--- config.mk ---
export PLATFORM = ihp-sg13g2
export DESIGN_NAME = pipe_hazard_ctrl
export DESIGN_NICKNAME = d
export VERILOG_FILES = /design/src/rtl/pipe_hazard_ctrl.sv
export SDC_FILE = /design/constraint.sdc
export NUM_CORES = 1
export LEC_CHECK = 0
export ABC_AREA = 1
export BUFFER_PORTS_ARGS = -buffer_cell sg13g2_buf_2
export CAP_MARGIN = 20
export CORE_ASPECT_RATIO = 1.75
export CORE_MARGIN = 17
export CORE_UTILIZATION = 40
export CTS_CLUSTER_DIAMETER = 200
export DETAILED_ROUTE_END_ITERATION = 8
export PLACE_DENSITY_LB_ADDON = 0.25
export SLEW_MARGIN = 20
export SYNTH_ARGS = -nofsm -noshare
export SYNTH_HDL_FRONTEND = slang
export SYNTH_SLANG_ARGS = --single-unit
--- constraint.sdc ---
create_clock -name clk_i -period 2.5 [get_ports clk_i]
set_clock_uncertainty 0.2 [all_clocks]
set_input_delay 0.625 -clock clk_i [delete_from_list [all_inputs] [get_ports clk_i]]
set_output_delay 0.625 -clock clk_i [all_outputs]
set_load 0.02 [all_outputs]
--- src/rtl/pipe_hazard_ctrl.sv ---
// Hazard, stall and forwarding controller for the 5-stage OTTER pipeline.
// A shift-register scoreboard tracks in-flight register writes past EX. It
// drives the stage enables and flushes, and the EX operand forward selects.
module pipe_hazard_ctrl #(
  parameter int unsigned RA_W      = 5,
  parameter int unsigned FWD_DEPTH = 2,
  parameter int unsigned LOAD_LAT  = 2,
  parameter int unsigned CNT_W     = 32,
  localparam int unsigned SEL_W    = $clog2(FWD_DEPTH + 1)
) (
  input  logic             clk_i,
  input  logic             rst_i,
  input  logic             imem_valid_i,
  input  logic             dmem_valid_i,
  input  logic [RA_W-1:0]  de_rs1_i,
  input  logic [RA_W-1:0]  de_rs2_i,
  input  logic             de_rs1_used_i,
  input  logic             de_rs2_used_i,
  input  logic             ex_valid_i,
  input  logic [RA_W-1:0]  ex_rs1_i,
  input  logic [RA_W-1:0]  ex_rs2_i,
  input  logic [RA_W-1:0]  ex_wa_i,
  input  logic             ex_reg_write_i,
  input  logic             ex_is_load_i,
  input  logic             br_taken_i,
  output logic             if_en_o,
  output logic             de_en_o,
  output logic             ex_en_o,
  output logic             mem_en_o,
  output logic             wb_en_o,
  output logic             de_flush_o,
  output logic             ex_flush_o,
  output logic [SEL_W-1:0] rs1_sel_o,
  output logic [SEL_W-1:0] rs2_sel_o,
  output logic [CNT_W-1:0] cnt_mem_stall_o,
  output logic [CNT_W-1:0] cnt_load_stall_o,
  output logic [CNT_W-1:0] cnt_squash_o
);

  // Bit p-1 of each vector describes scoreboard position p (1 = EX/MEM).
  logic [FWD_DEPTH-1:0]           sb_v_q;
  logic [FWD_DEPTH-1:0]           sb_ld_q;
  logic [FWD_DEPTH-1:0][RA_W-1:0] sb_wa_q;

  logic [CNT_W-1:0] cnt_mem_stall_q, cnt_load_stall_q, cnt_squash_q;

  logic mstall, luse, ex_writes;

  // Smallest (youngest) matching position wins; x0 never forwards.
  function automatic logic [SEL_W-1:0] fwd_sel(input logic [RA_W-1:0]                rs,
                                                input logic [FWD_DEPTH-1:0]           v,
                                                input logic [FWD_DEPTH-1:0][RA_W-1:0] wa);
    logic [SEL_W-1:0] sel;
    sel = '0;
    if (rs != '0) begin
      for (int p = FWD_DEPTH; p >= 1; p--) begin
        if (v[p-1] && wa[p-1] == rs) sel = SEL_W'(p);
      end
    end
    return sel;
  endfunction

  // Stall if the youngest producer of rs is a load whose data is not yet
  // forwardable by the time the consumer reaches EX.
  function automatic logic src_luse(input logic [RA_W-1:0]                rs,
                                    input logic                           used,
                                    input logic                           exw,
                                    input logic [RA_W-1:0]                exwa,
                                    input logic                           exld,
                                    input logic [FWD_DEPTH-1:0]           v,
                                    input logic [FWD_DEPTH-1:0][RA_W-1:0] wa,
                                    input logic [FWD_DEPTH-1:0]           ld);
    logic hit, haz;
    hit = 1'b0;
    haz = 1'b0;
    if (used && rs != '0) begin
      if (exw && exwa == rs) begin
        hit = 1'b1;
        haz = exld && (LOAD_LAT > 1);
      end
      for (int p = 1; p <= FWD_DEPTH; p++) begin
        if (!hit && v[p-1] && wa[p-1] == rs) begin
          hit = 1'b1;
          haz = ld[p-1] && ((p + 1) < int'(LOAD_LAT));
        end
      end
    end
    return haz;
  endfunction

  assign ex_writes = ex_valid_i & ex_reg_write_i;
  assign mstall    = ~(imem_valid_i & dmem_valid_i);
  assign rs1_sel_o = fwd_sel(ex_rs1_i, sb_v_q, sb_wa_q);
  assign rs2_sel_o = fwd_sel(ex_rs2_i, sb_v_q, sb_wa_q);
  assign luse = src_luse(de_rs1_i, de_rs1_used_i, ex_writes, ex_wa_i, ex_is_load_i,
                         sb_v_q, sb_wa_q, sb_ld_q)
              | src_luse(de_rs2_i, de_rs2_used_i, ex_writes, ex_wa_i, ex_is_load_i,
                         sb_v_q, sb_wa_q, sb_ld_q);

  // Prioritised enable/flush decode: memory stall, branch, load-use, run.
  always_comb begin
    if_en_o    = 1'b1;
    de_en_o    = 1'b1;
    ex_en_o    = 1'b1;
    mem_en_o   = 1'b1;
    wb_en_o    = 1'b1;
    de_flush_o = 1'b0;
    ex_flush_o = 1'b0;
    if (mstall) begin
      // A taken branch stays held in EX and is flushed once the stall clears.
      if_en_o  = 1'b0;
      de_en_o  = 1'b0;
      ex_en_o  = 1'b0;
      mem_en_o = 1'b0;
      wb_en_o  = 1'b0;
    end else if (br_taken_i) begin
      de_flush_o = 1'b1;
      ex_flush_o = 1'b1;
    end else if (luse) begin
      if_en_o    = 1'b0;
      de_en_o    = 1'b0;
      ex_flush_o = 1'b1;
    end
  end

  // Scoreboard shifts whenever the pipeline advances past EX.
  always_ff @(posedge clk_i) begin
    if (rst_i) begin
      sb_v_q  <= '0;
      sb_ld_q <= '0;
      sb_wa_q <= '0;
    end else if (mem_en_o) begin
      for (int k = FWD_DEPTH - 1; k >= 1; k--) begin
        sb_v_q[k]  <= sb_v_q[k-1];
        sb_ld_q[k] <= sb_ld_q[k-1];
        sb_wa_q[k] <= sb_wa_q[k-1];
      end
      sb_v_q[0]  <= ex_writes & (ex_wa_i != '0);
      sb_ld_q[0] <= ex_is_load_i;
      sb_wa_q[0] <= ex_wa_i;
    end
  end

  // Wrapping hazard event counters.
  always_ff @(posedge clk_i) begin
    if (rst_i) begin
      cnt_mem_stall_q  <= '0;
      cnt_load_stall_q <= '0;
      cnt_squash_q     <= '0;
    end else if (mstall) begin
      cnt_mem_stall_q <= cnt_mem_stall_q + 1'b1;
    end else if (br_taken_i) begin
      cnt_squash_q <= cnt_squash_q + 1'b1;
    end else if (luse) begin
      cnt_load_stall_q <= cnt_load_stall_q + 1'b1;
    end
  end

  assign cnt_mem_stall_o  = cnt_mem_stall_q;
  assign cnt_load_stall_o = cnt_load_stall_q;
  assign cnt_squash_o     = cnt_squash_q;

endmodule

==> impl_summary.md, run 1 <==
Timing
The final count of hold timing violations is 0. The final setup violation count is 0. The tightest hold path in the finished design has a slack of between 0.1 and 0.15 ns.

The time the worst path needs with I/O delays and setup is 2.26 ns. The final-report max-slew violation count was 0. The aggregate negative setup slack is 0 ns. The worst pin sits at a relative slew slack of 0.893.

Setup repair after global routing left no endpoint under its margin. The final clock period utilization by the worst path is 0.903. The max-fanout violation count is 1.

At the pin with the least slew margin, the transition time is ~0.27 ns. Derived from the worst setup path, the maximum achievable clock frequency is between 400 and 500 MHz.

Routing
The total number of vias is 4884. The total length of routed wires is just over 20 mm. The DRC violations left is 0.

The detailed router finished its first iteration with 251 violations. After detailed routing, the Metal3 layer carries roughly 9 mm of wire. The routed wirelength normalized by instance count is 20.8 um.

For this block, wires on Metal2 add up to 10.9 mm. The average via count per standard cell is 5.03. After detailed routing, the Metal4 layer carries 325 um of wire. The pre-antenna-repair detailed-routing pass consisted of 4 iterations. The detail route stage leaves a number of antenna-violating nets equal to 0.

Clock network
Buffers inserted during clock tree synthesis total 17. The number of setup buffers added after CTS is 0. The later pin in the worst-skew pair is clocked with a latency of 0.30 ns.

The number of clock sinks is 108. Buffers inserted to repair hold after CTS numbered 0. The number of gates resized after CTS is 0. The longest clock path from root to sink contains 2 buffers. TritonCTS built the clock tree. The clock tree root driver cell is sg13g2_buf_8. The CTS H-tree depth is 4. The clock edge transition at the registers on the reported setup and hold paths is 0.03 ns.

Logic synthesis
The netlist uses 29 different library cells. The synthesized design contains 108 register bits. The synthesized area per cell is 14.9 um2. Ranked by total cell area, the synthesized netlist is headed by sg13g2_dfrbpq_1 53%, sg13g2_nor3_1 7.9%, sg13g2_nor2_1 7.9%, sg13g2_inv_1 5.1%, sg13g2_nand2_1 4.8%.

The share of the Yosys chip area taken by registers is 0.530. In the synthesized netlist, the number of instances is 669. The area of the mapped netlist is 9980 um2. The total of warnings raised by yosys is 1. The synthesized design spends more area on one cell type than any other, namely sg13g2_dfrbpq_1. The portion of synthesized cell area occupied by the leading cell type is 0.530.

Cells and area
After routing the design area is around 13000 um2. The layout-stage area growth over the synthesis result is 30.6%. In the final design database the tool counted 1004 nets. The number of diodes added for antenna fixing is 0. The filler cells instantiated in the layout total 1423. In the final layout, the share of cells above drive strength 1 is 0.188.

Critical path
The critical path goes through buf_2 > nor2_1 > nand2_1 > nor2_1 > nor3_1 > nand2_1 > nand2_1 > and2_1 > a21oi_1 > buf_2. The cell class contributing the biggest share of worst-path delay is simple AND/OR/NAND/NOR gates. The startpoint class of the critical path is an input port. The combined buffer and inverter count along the critical path is 2. The signal arrival time at the worst endpoint is 1.43 ns. The dominant cell type by count on the critical path is sg13g2_nand2_1. The worst setup path is of the in -> out kind.

The largest driver fanout on the critical path is 4. In this design, the stage delay of the slowest critical-path cell is 0.13 ns. The worst setup path is captured at an output pin. At the worst endpoint, the required time is 1.67 ns. The worst-path cell with the longest stage delay is sg13g2_buf_2.

GRT
The initial antenna violation count is 0. The first global-routing pass estimated 32.4 mm of wire. The via count of the first global-routing pass is 5080. After global routing the overflow that remains totals 0.

The overall fraction of global-route tracks in use is 0.0762. The pin count of the biggest net entering global routing is 17.

Floorplanning
The flow inserted 0 tap cells. The standard cell core area is 24300 um2. The initial utilization of the core area, before any placement, comes to 0.411. The initialized floorplan defines 54 standard-cell rows.

The total die area is approximately 37000 um2. In this run the count of I/O pins placed on the die edge is 142. The vertical extent of the die is 243 um.

The floorplan step set the die width to 153 um.

Power and ir drop
The areal power density over the cells is 304 nW/um2. The design draws 3.97 mW. For this design the static power due to leakage is 757 nW. Across the VDD grid, the largest voltage drop is between 15 and 20 mV.

Placed design
Buffers placed on the I/O ports in this run total 141. The placer congestion estimate is roughly 0.55. The placed instances occupy a cell area of 12300 um2.

The total half-perimeter wirelength after legalization and detailed placement is approximately 17 mm.

Min path
The worst hold path belongs to the class reg -> reg.

Job
The tool flagged a number of max-cap violations equal to 0.

Run status
The run finished, with violations left. The checks that failed: max-fanout violations.
## path summary, 6_finish.rpt
check	to	cells after the start	start	slack, ns
setup / recovery	de_en_o	10	ex_wa_i[2]	0.24
hold / removal	cnt_squash_o[31]$_SDFFE_PP0P_	2	cnt_squash_o[31]$_SDFFE_PP0P_	0.10
setup reg to reg	cnt_mem_stall_o[28]$_SDFFE_PP0N_	17	cnt_mem_stall_o[0]$_SDFFE_PP0N_	0.53
hold reg to reg	cnt_squash_o[31]$_SDFFE_PP0P_	2	cnt_squash_o[31]$_SDFFE_PP0P_	0.10
## area by class of cell
class	instances	area, um2	area share
clock buffers	17	749	0.0575
tie cells	108	784	0.0601
repair buffers	193	1660	0.128
inverters	94	517	0.0397
flip-flops and latches	108	5290	0.406
multi-input cells	447	4010	0.308
clock inverters	4	21.8	0.00167
## state kept, by name, indices dropped and copies added, names as in the netlist
signal            cells
cnt_squash_o         32
cnt_load_stall_o     32
cnt_mem_stall_o      32
sb_wa_q              10
sb_v_q                2
## cells by family (layout without fill, tap and decap cells)
| family | count (synthesis) | in the layout | synth area share |
|---|---|---|---|
| other | 1 | 108 | 0.000727 |
| buffers and inverters | 113 | 308 | 0.0674 |
| XOR/XNOR | 20 | 20 | 0.0291 |
| flip-flops | 108 | 108 | 0.530 |
| AND/OR/NAND/NOR | 364 | 364 | 0.315 |
| AO/OA/AOI/OAI | 63 | 63 | 0.0583 |
## cells in the mapped netlist
cell type	instances
sg13g2_xor2_1	6
sg13g2_nor2_2	2
sg13g2_and4_1	1
sg13g2_nor2_1	108
sg13g2_xnor2_1	14
sg13g2_inv_4	1
sg13g2_nand4_1	18
sg13g2_and2_1	10
sg13g2_nand2_2	6
sg13g2_a21oi_1	33
sg13g2_nor2b_1	16
sg13g2_nand3_1	17
sg13g2_buf_8	1
sg13g2_nor3_2	8
sg13g2_inv_1	93
sg13g2_nand3b_1	1
sg13g2_dfrbpq_1	108
sg13g2_nor4_1	8
sg13g2_a21o_1	1
sg13g2_or2_1	1
sg13g2_nand2b_1	8
sg13g2_tiehi	1
sg13g2_buf_2	1
sg13g2_a22oi_1	4
sg13g2_o21ai_1	25
sg13g2_nand2_1	66
sg13g2_nor3_1	87
sg13g2_nor2b_2	7
sg13g2_buf_1	17
## per-layer routing
layer / vias to the layer above / global-route usage / share of wire
Metal1: 2761 / - / -
Metal2: 2067 / 0.192 / 0.54
Metal3: 56 / 0.121 / 0.45
Metal4: 0 / 0 / 0.016
Metal5: - / 0 / 0
## per-stage QoR
step,util,cells,setup WS (ns)
2_1_floorplan,-,776,0.0511
3_3_place_gp,0.505,950,0.0787
3_5_place_dp,0.505,950,-0.00226
4_1_cts,0.537,971,0.215
5_1_grt,0.537,971,0.0198
6_report,0.537,971,0.242
## layout by cell type, fill, tap and decap left out, types with 25 or more instances in the layout
master / synthesis / final
sg13g2_a21oi_1: 33 / 33
sg13g2_buf_1: 17 / 51
sg13g2_buf_2: 1 / 141
sg13g2_dfrbpq_1: 108 / 108
sg13g2_inv_1: 93 / 97
sg13g2_nand2_1: 66 / 66
sg13g2_nor2_1: 108 / 108
sg13g2_nor3_1: 87 / 87
sg13g2_o21ai_1: 25 / 25
sg13g2_tiehi: 1 / 108
## report_power, final
part           internal (mW)  switching, mW  total (mW)
Clock                  0.962          0.497        1.46
Combinational         0.0521         0.0907       0.143
Sequential              2.36         0.0102        2.37
## worst register-to-register path: stages, from the launching register on
cell,delay (ns)
sg13g2_dfrbpq_1,0.21
sg13g2_nand2_1,0.13
sg13g2_nor3_2,0.13
sg13g2_nand2_1,0.10
sg13g2_nor2b_2,0.07
sg13g2_nand2_1,0.08
sg13g2_nor2b_2,0.07
sg13g2_nand2_1,0.08
sg13g2_nor2b_2,0.07
sg13g2_nand2_2,0.06
sg13g2_nor3_2,0.11
sg13g2_nand2_2,0.07
sg13g2_nor2_1,0.08
sg13g2_nand2_1,0.09
sg13g2_nor2b_2,0.10
sg13g2_nand3_1,0.11
sg13g2_nand2_1,0.05
sg13g2_nor2_1,0.03
No activity file was read; power rests on OpenSTA's default activity.
==> run 2, diff against run 1 <==
- CAP_MARGIN: 20 -> 10
- clock period: 2.5 -> 2.08 ns (I/O delays scaled with it)
==> impl_summary.md, run 2 (synthesis results as in run 1) <==
Critical path
The longest individual stage delay on the worst path is 0.11 ns. The most numerous cell type found on the critical path is sg13g2_buf_8. The setup path with the least slack is of type in -> out.

The cell class contributing the biggest share of worst-path delay is simple AND/OR/NAND/NOR gates. Along the worst path, the maximum fanout reaches 3. The signal on the critical path passes through buf_8 > buf_2 > nand2_1 > o21ai_1 > nor2_1 > nand3_1 > nand2_2 > buf_1 > and2_2 > a21oi_2 > buf_8.

At the worst endpoint, the arrival time is ~1.4 ns. The startpoint class of the critical path is an input port. The combined buffer and inverter count along the critical path is 4.

STA classifies the critical path endpoint as an output pin. The data required time at the worst endpoint is ~1.4 ns. The worst-path cell with the longest stage delay is sg13g2_and2_2.

Routing
The first TritonRoute pass finished after 4 iterations. The amount of wire on Metal4 after detailed routing is roughly 660 um. In the final routing, the length of wire on Metal2 measures 11.8 mm. The first routing iteration left 230 violations. The total length of routed wires is between 20 and 25 mm.

After detailed routing, the average wire length per cell comes to 21.1 um. Wire segments on Metal3 add up to ~9.4 mm in the final route. Summing over every cut layer, the via total after detailed routing is 5131.

The number of nets still failing antenna checks after routing is 0. The DRC violations left is 0. Using the TritonRoute via totals, the vias-per-cell ratio works out to 4.97.

Run status
The flow ran to the end, but the final reports show violations. The checks that failed: max-fanout violations, negative setup slack.

Clock network
The clock tree root driver cell is sg13g2_buf_8. The tree built by TritonCTS fans out to 108 sinks. The CTS H-tree depth is 4. No sink is reached through more buffers than the 2 on the longest clock path. The clock reaches the later pin of the worst-skew pair after 0.30 ns. TritonCTS built the clock tree. The clock edge transition at the registers on the reported setup and hold paths is 0.03 ns. Counting the buffers created by CTS gives 17.

Timing
The final setup violation count is 2. The worst-margin pin slew is 0.242 ns. Of the available clock period, the critical path in the final layout requires 1.00. The time the worst path needs with I/O delays and setup is 2.08 ns.

In the post-route analysis, the smallest setup slack over all paths is -0.000962 ns. The final-report max-slew violation count is 0. In the final timing run, aggregate negative setup slack is -0.00160 ns. The max-fanout violation count is 1. Measured against its own limit, the worst slew margin works out to 0.903. The achievable frequency is about 480 MHz. Setup repair after global routing could not meet its margin everywhere. The final count of hold timing violations is 0.

Floorplanning
The row count is 54. In this run the horizontal extent of the chip is about 150 um. The I/O pin count is 142. The design received a total of 0 well taps at floorplan.

The total die area is about 37000 um2. The initial utilization of the core area, before any placement, comes to 0.411. The core region is between 20000 and 25000 um2.

The vertical extent of the die is 243 um.

Job
The tool flagged a number of max-cap violations equal to 0.

GRT
The first-pass GRT wire length is approximately 34 mm. The initial antenna violation count is 0. For this run, the total global-route usage over all layers was measured as 0.0799. The via count of the first global-routing pass was just over 5000. The total grt overflow is 0. Entering global routing, the biggest net connects 17 pins.

Power and ir drop
For this design the static power due to leakage is 708 nW. The share of total power dissipated in sequential elements is 0.592. The internal power of the cells totals just over 4 mW. Power spread over the standard cell area amounts to 345 nW/um2. Of the total power, combinational logic draws 0.042. The proportion of total power due to net switching is 0.152. Of the total power, the clock network draws 0.366. The worst-case IR drop observed on VDD is 20.4 mV. The reported net switching power is 0.728 mW.

Placed design
At the end of routability-driven placement, the weighted congestion stood at 0.559. Detailed placement finished with a half-perimeter wire length of between 15 and 20 mm. After detailed placement, the total cell area comes to 12700 um2. The count of buffers inserted at the top-level ports is around 140.

Cells and area
The number of diodes added for antenna fixing is 0. The final standard cell area without fillers is 13900 um2. The library cell used most frequently in the layout, excluding fill and tap cells, is sg13g2_buf_2. The top cell types in the final layout, fill and taps aside, are 144 x sg13g2_buf_2, 108 x sg13g2_dfrbpq_1, 108 x sg13g2_tiehi. The share of final-layout standard cells stronger than drive strength 1 is 0.232.

The layout-stage area growth over the synthesis result is 39.3%. The final layout contains 1066 nets.

Min path
In this run the worst hold path is classified as reg -> reg.
run 2: changes by cell type in the layout (fill, tap and decap cells not counted), sizes merged:
cell  change
buf      +62
run 2: what timing repair did:
item                       4_1_cts  5_1_grt
hold buffers                     0        0
setup endpoints to repair        3       26
pin swaps                        8       27
setup buffers                    1       10
resized for setup               14       34
run 2: power by group through the flow:
stage,logic (mW),registers (mW),clock network [mW]
floorplan,0.103,2.87,0
global placement,0.175,2.87,0
detailed placement,0.175,2.87,0
CTS,0.186,2.84,1.80
global route,0.223,2.84,1.87
finish,0.201,2.85,1.76
run 2: stage by stage:
step	hold WS, ns	worst slack [ns]	power [mW]	instances	utilization
after floorplan	0.0895	-0.263	2.97	776	-
after global placement	0.0940	-0.305	3.05	1001	0.523
after detailed placement	0.0967	-0.308	3.05	1001	0.523
after CTS	0.107	0.00488	4.83	1023	0.560
after global routing	0.123	-0.110	4.94	1033	0.572
final	0.105	-0.000962	4.80	1033	0.572
run 2: final timing paths:
| kind | slack, ns | from | depth (start not counted) | end |
|---|---|---|---|---|
| max | -0.001 | ex_wa_i[4] | 11 | de_en_o |
| min | 0.10 | cnt_mem_stall_o[31]$_SDFFE_PP0N_ | 2 | cnt_mem_stall_o[31]$_SDFFE_PP0N_ |
| max reg2reg | 0.14 | cnt_squash_o[8]$_SDFFE_PP0P_ | 14 | cnt_squash_o[31]$_SDFFE_PP0P_ |
| min reg2reg | 0.10 | cnt_mem_stall_o[31]$_SDFFE_PP0N_ | 2 | cnt_mem_stall_o[31]$_SDFFE_PP0N_ |
run 2: cell type report:
class | count | area, um2
clock buffer | 17 | 749
inverter | 94 | 532
clock inverter | 4 | 21.8
sequential | 108 | 5290
tie | 108 | 784
fill | 1427 | 10400
multi-input combinational | 447 | 4200
timing repair buffer | 255 | 2330
run 2: tightest hold or removal path, cell delays in order, from the launching register on:
cell,delay (ns)
sg13g2_dfrbpq_1,0.17
sg13g2_inv_1,0.05
sg13g2_a21oi_1,0.05
run 2: per-layer routing:
| layer | GRT usage | share of wire |
|---|---|---|
| Metal5 | 0 | 0 |
| Metal4 | 0 | 0.030 |
| Metal3 | 0.121 | 0.43 |
| Metal2 | 0.209 | 0.54 |
==> run 3, diff against run 2 <==
- CORE_UTILIZATION: 40 -> 55
==> impl_summary.md, run 3 (synthesis results as in run 1) <==
Critical path
The category of the most critical setup path is in -> out. The worst register-to-register path has a setup slack of 0.16 ns. The worst register-to-register path ends at cnt_squash_o[31]$_SDFFE_PP0P_.

The endpoint type of the worst setup path is an output pin. The worst-path cell with the longest stage delay is sg13g2_xnor2_1. Measured in cells, the most critical reg-to-reg path has a length of 14. Together, buffers and inverters on the worst path number 2. The largest driver fanout on the critical path is 2.

At the worst endpoint, the required time is 1.36 ns. The longest individual stage delay on the worst path is approximately 0.12 ns. The startpoint class of the critical path is an input port.

The critical path goes through buf_16 > xnor2_1 > nand2_2 > nor2b_2 > nand3_1 > nand2_2 > and2_1 > a21o_1 > buf_2. By instance count, the cell type seen most on the critical path is sg13g2_nand2_2. The kind of cell with the highest combined delay along the critical path is simple AND/OR/NAND/NOR gates.

Data on the critical path arrives at its endpoint at 1.35 ns. In this run the critical register-to-register path is launched from cnt_squash_o[9]$_SDFFE_PP0P_.

Floorplanning
In this run the standard cell core region covers 17600 um2. For this configuration, the core starts out at a cell density of 0.567. The total die area is 28800 um2.

The floorplan step set the die width to 136 um. In this run the vertical extent of the chip is 212 um. The I/O pin count is 142. The row count is 46. The number of tapcells is 0.

Clock network
TritonCTS built the clock tree. The number of buffers created by CTS is 17. The number of hold buffers added after CTS was 0. For this design, the sink count on the clock tree is 108.

For the worst-skew pair, the clock arrives at the later sink with an insertion delay of around 0.30 ns. The CTS H-tree depth is 4. The cell sitting at the root of the clock tree is a sg13g2_buf_8. The number of buffers on the longest clock path is 2. After clock tree synthesis, the clock-pin slew on the worst setup and hold paths is 0.03 ns.

Timing
In the finished design, the share of the clock period the worst path needs comes to 0.997. The max-fanout violation count is 1. The final setup violation count is 0. The worst-margin pin slew is 0.250 ns. The worst pin sits at a relative slew slack of 0.900.

The final-report max-slew violation count came to 0. Derived from the worst setup path, the maximum achievable clock frequency is 482 MHz. The final count of hold timing violations is 0. Setup repair after global routing could not meet its margin everywhere. The time the worst path needs with I/O delays and setup is about 2.1 ns.

Setup total negative slack on the finished layout was measured at 0 ns.

Routing
Wires add up to 22.4 mm. The DRC violations left is 0. The pre-antenna-repair detailed-routing pass consisted of 5 iterations. After detailed routing, the number of vias per cell comes to 5.30. The count of nets left with antenna violations once routing finished came out at 0.

Dividing the detail-routed wire length by the instance count gives 21.7 um. The final route contains 5465 vias. The count of routing violations after the opening detailed-route iteration is a little over 400.

GRT
The total grt overflow is 0. The first-pass GRT wire length is 33.6 mm. Entering global routing, the biggest net connects 17 pins.

For this run, the total global-route usage over all layers was measured as 0.103. The via count of the first global-routing pass came to 5247. The initial antenna violation count is 0.

Placed design
The placer congestion estimate is approximately 0.57. The count of buffers inserted at the top-level ports is 141. The cell area reported after detailed placement is 12700 um2. The wire-length estimate of the detail-placed layout is 17.5 mm. In this run, placement finished with an instance count of slightly below 1000.

Power and ir drop
The cell internal power dissipation is ~4.1 mW. The share of total power in sequential cells is 0.594. In this run the power spent charging and discharging nets is 0.713 mW. In this run the power density over the cells is approximately 340 nW/um2. The highest ir drop seen on vdd is about 3.9 mV.

The combinational power share is 0.043. The proportion of total power due to net switching is 0.149. The design draws about 4.8 mW. The clock share of power is 0.363.

The total leakage power is 322 nW.

Min path
The min-delay analysis places its worst path in the category reg -> reg. The path with the worst hold slack has its endpoint at cnt_squash_o[27]$_SDFFE_PP0P_. In this run the most critical hold path is launched from cnt_squash_o[27]$_SDFFE_PP0P_. The number of stages on the worst hold path is 2.

Cells and area
The area growth from synthesis to layout is 39.4%. The most common cell after layout, fill and taps aside is sg13g2_buf_2. The number of standard cells in the final layout excluding fillers is about 1000. Once layout is done, the placed cells without fillers occupy 13900 um2. In the layout the commonest cells are 142 x sg13g2_buf_2, 108 x sg13g2_dfrbpq_1, 108 x sg13g2_tiehi. For this run, the share of the core covered by cells in the final layout is 0.790. Fill cells in the final layout number 743. The number of nets in the final layout is 1064. The share of final-layout standard cells stronger than drive strength 1 is 0.233.

The number of antenna diodes in the final layout is 0.

Job
The reported max-cap violation count is 0.

Run status
The flow ran to the end, but the final reports show violations. The checks that failed: max-fanout violations.
## run 3: cell types whose count changed in the layout (fill, tap and decap cells not counted), sizes merged
cell  before  now
buf      272  270
## run 3: power groups by stage
| stage | clock network (mW) | registers [mW] | logic [mW] |
|---|---|---|---|
| after global placement | 0 | 2.87 | 0.168 |
| after floorplan | 0 | 2.87 | 0.103 |
| after detailed placement | 0 | 2.87 | 0.173 |
| after CTS | 1.77 | 2.84 | 0.175 |
| after global routing | 1.83 | 2.84 | 0.227 |
| final | 1.74 | 2.84 | 0.207 |
## run 3: metrics by stage
step | setup slack, ns | hold WS, ns
2_1_floorplan | -0.263 | 0.0895
3_3_place_gp | -0.151 | 0.0855
3_5_place_dp | -0.247 | 0.104
4_1_cts | 0.00588 | 0.116
5_1_grt | -0.119 | 0.129
6_report | 0.00573 | 0.112
## run 3: what timing repair did
item                       in CTS  in global routing
setup endpoints to repair       3                 26
pin swaps                       0                 18
resized for setup               2                 51
setup buffers                   0                 16
## run 3: area by class of cell
type	count	area [um2]	share of cell area
tie cells	108	784	0.0563
multi-input cells	447	4200	0.302
inverters	94	546	0.0392
flip-flops and latches	108	5290	0.380
clock buffers	17	749	0.0539
repair buffers	253	2330	0.167
clock inverters	4	21.8	0.00156
## run 3: worst max path at each step
| stage | start | to | slack [ns] | depth (start not counted) |
|---|---|---|---|---|
| floorplan | dmem_valid_i | cnt_squash_o[31]$_SDFFE_PP0P_ | -0.26 | 14 |
| global placement | dmem_valid_i | cnt_squash_o[31]$_SDFFE_PP0P_ | -0.15 | 14 |
| detailed placement | dmem_valid_i | cnt_squash_o[29]$_SDFFE_PP0P_ | -0.25 | 14 |
| CTS | ex_wa_i[1] | ex_flush_o | 0.006 | 10 |
| global route | de_rs2_i[3] | cnt_load_stall_o[28]$_SDFFE_PP0P_ | -0.12 | 17 |
| finish | de_rs2_i[3] | ex_flush_o | 0.006 | 9 |
## run 3: layer usage
layer	share of wire	routed length (um)	GRT usage	up-vias
Metal1	-	-	-	2877
Metal2	0.57	12700	0.285	2361
Metal3	0.37	8210	0.133	227
Metal4	0.064	1420	0.00766	0
Metal5	0	0	0	-
## run 3: worst register-to-register path, stage delays in order (launching register included)
cell,delay [ns]
sg13g2_dfrbpq_1,0.19
sg13g2_inv_1,0.08
sg13g2_nor3_2,0.10
sg13g2_nand2b_1,0.08
sg13g2_nor2_2,0.08
sg13g2_nand3_1,0.13
sg13g2_nor3_2,0.11
sg13g2_nand4_1,0.11
sg13g2_buf_2,0.11
sg13g2_nor3_2,0.10
sg13g2_nand3_1,0.16
sg13g2_nor3_2,0.17
sg13g2_nand3_1,0.11
sg13g2_nand2_1,0.05
sg13g2_nor2_1,0.04
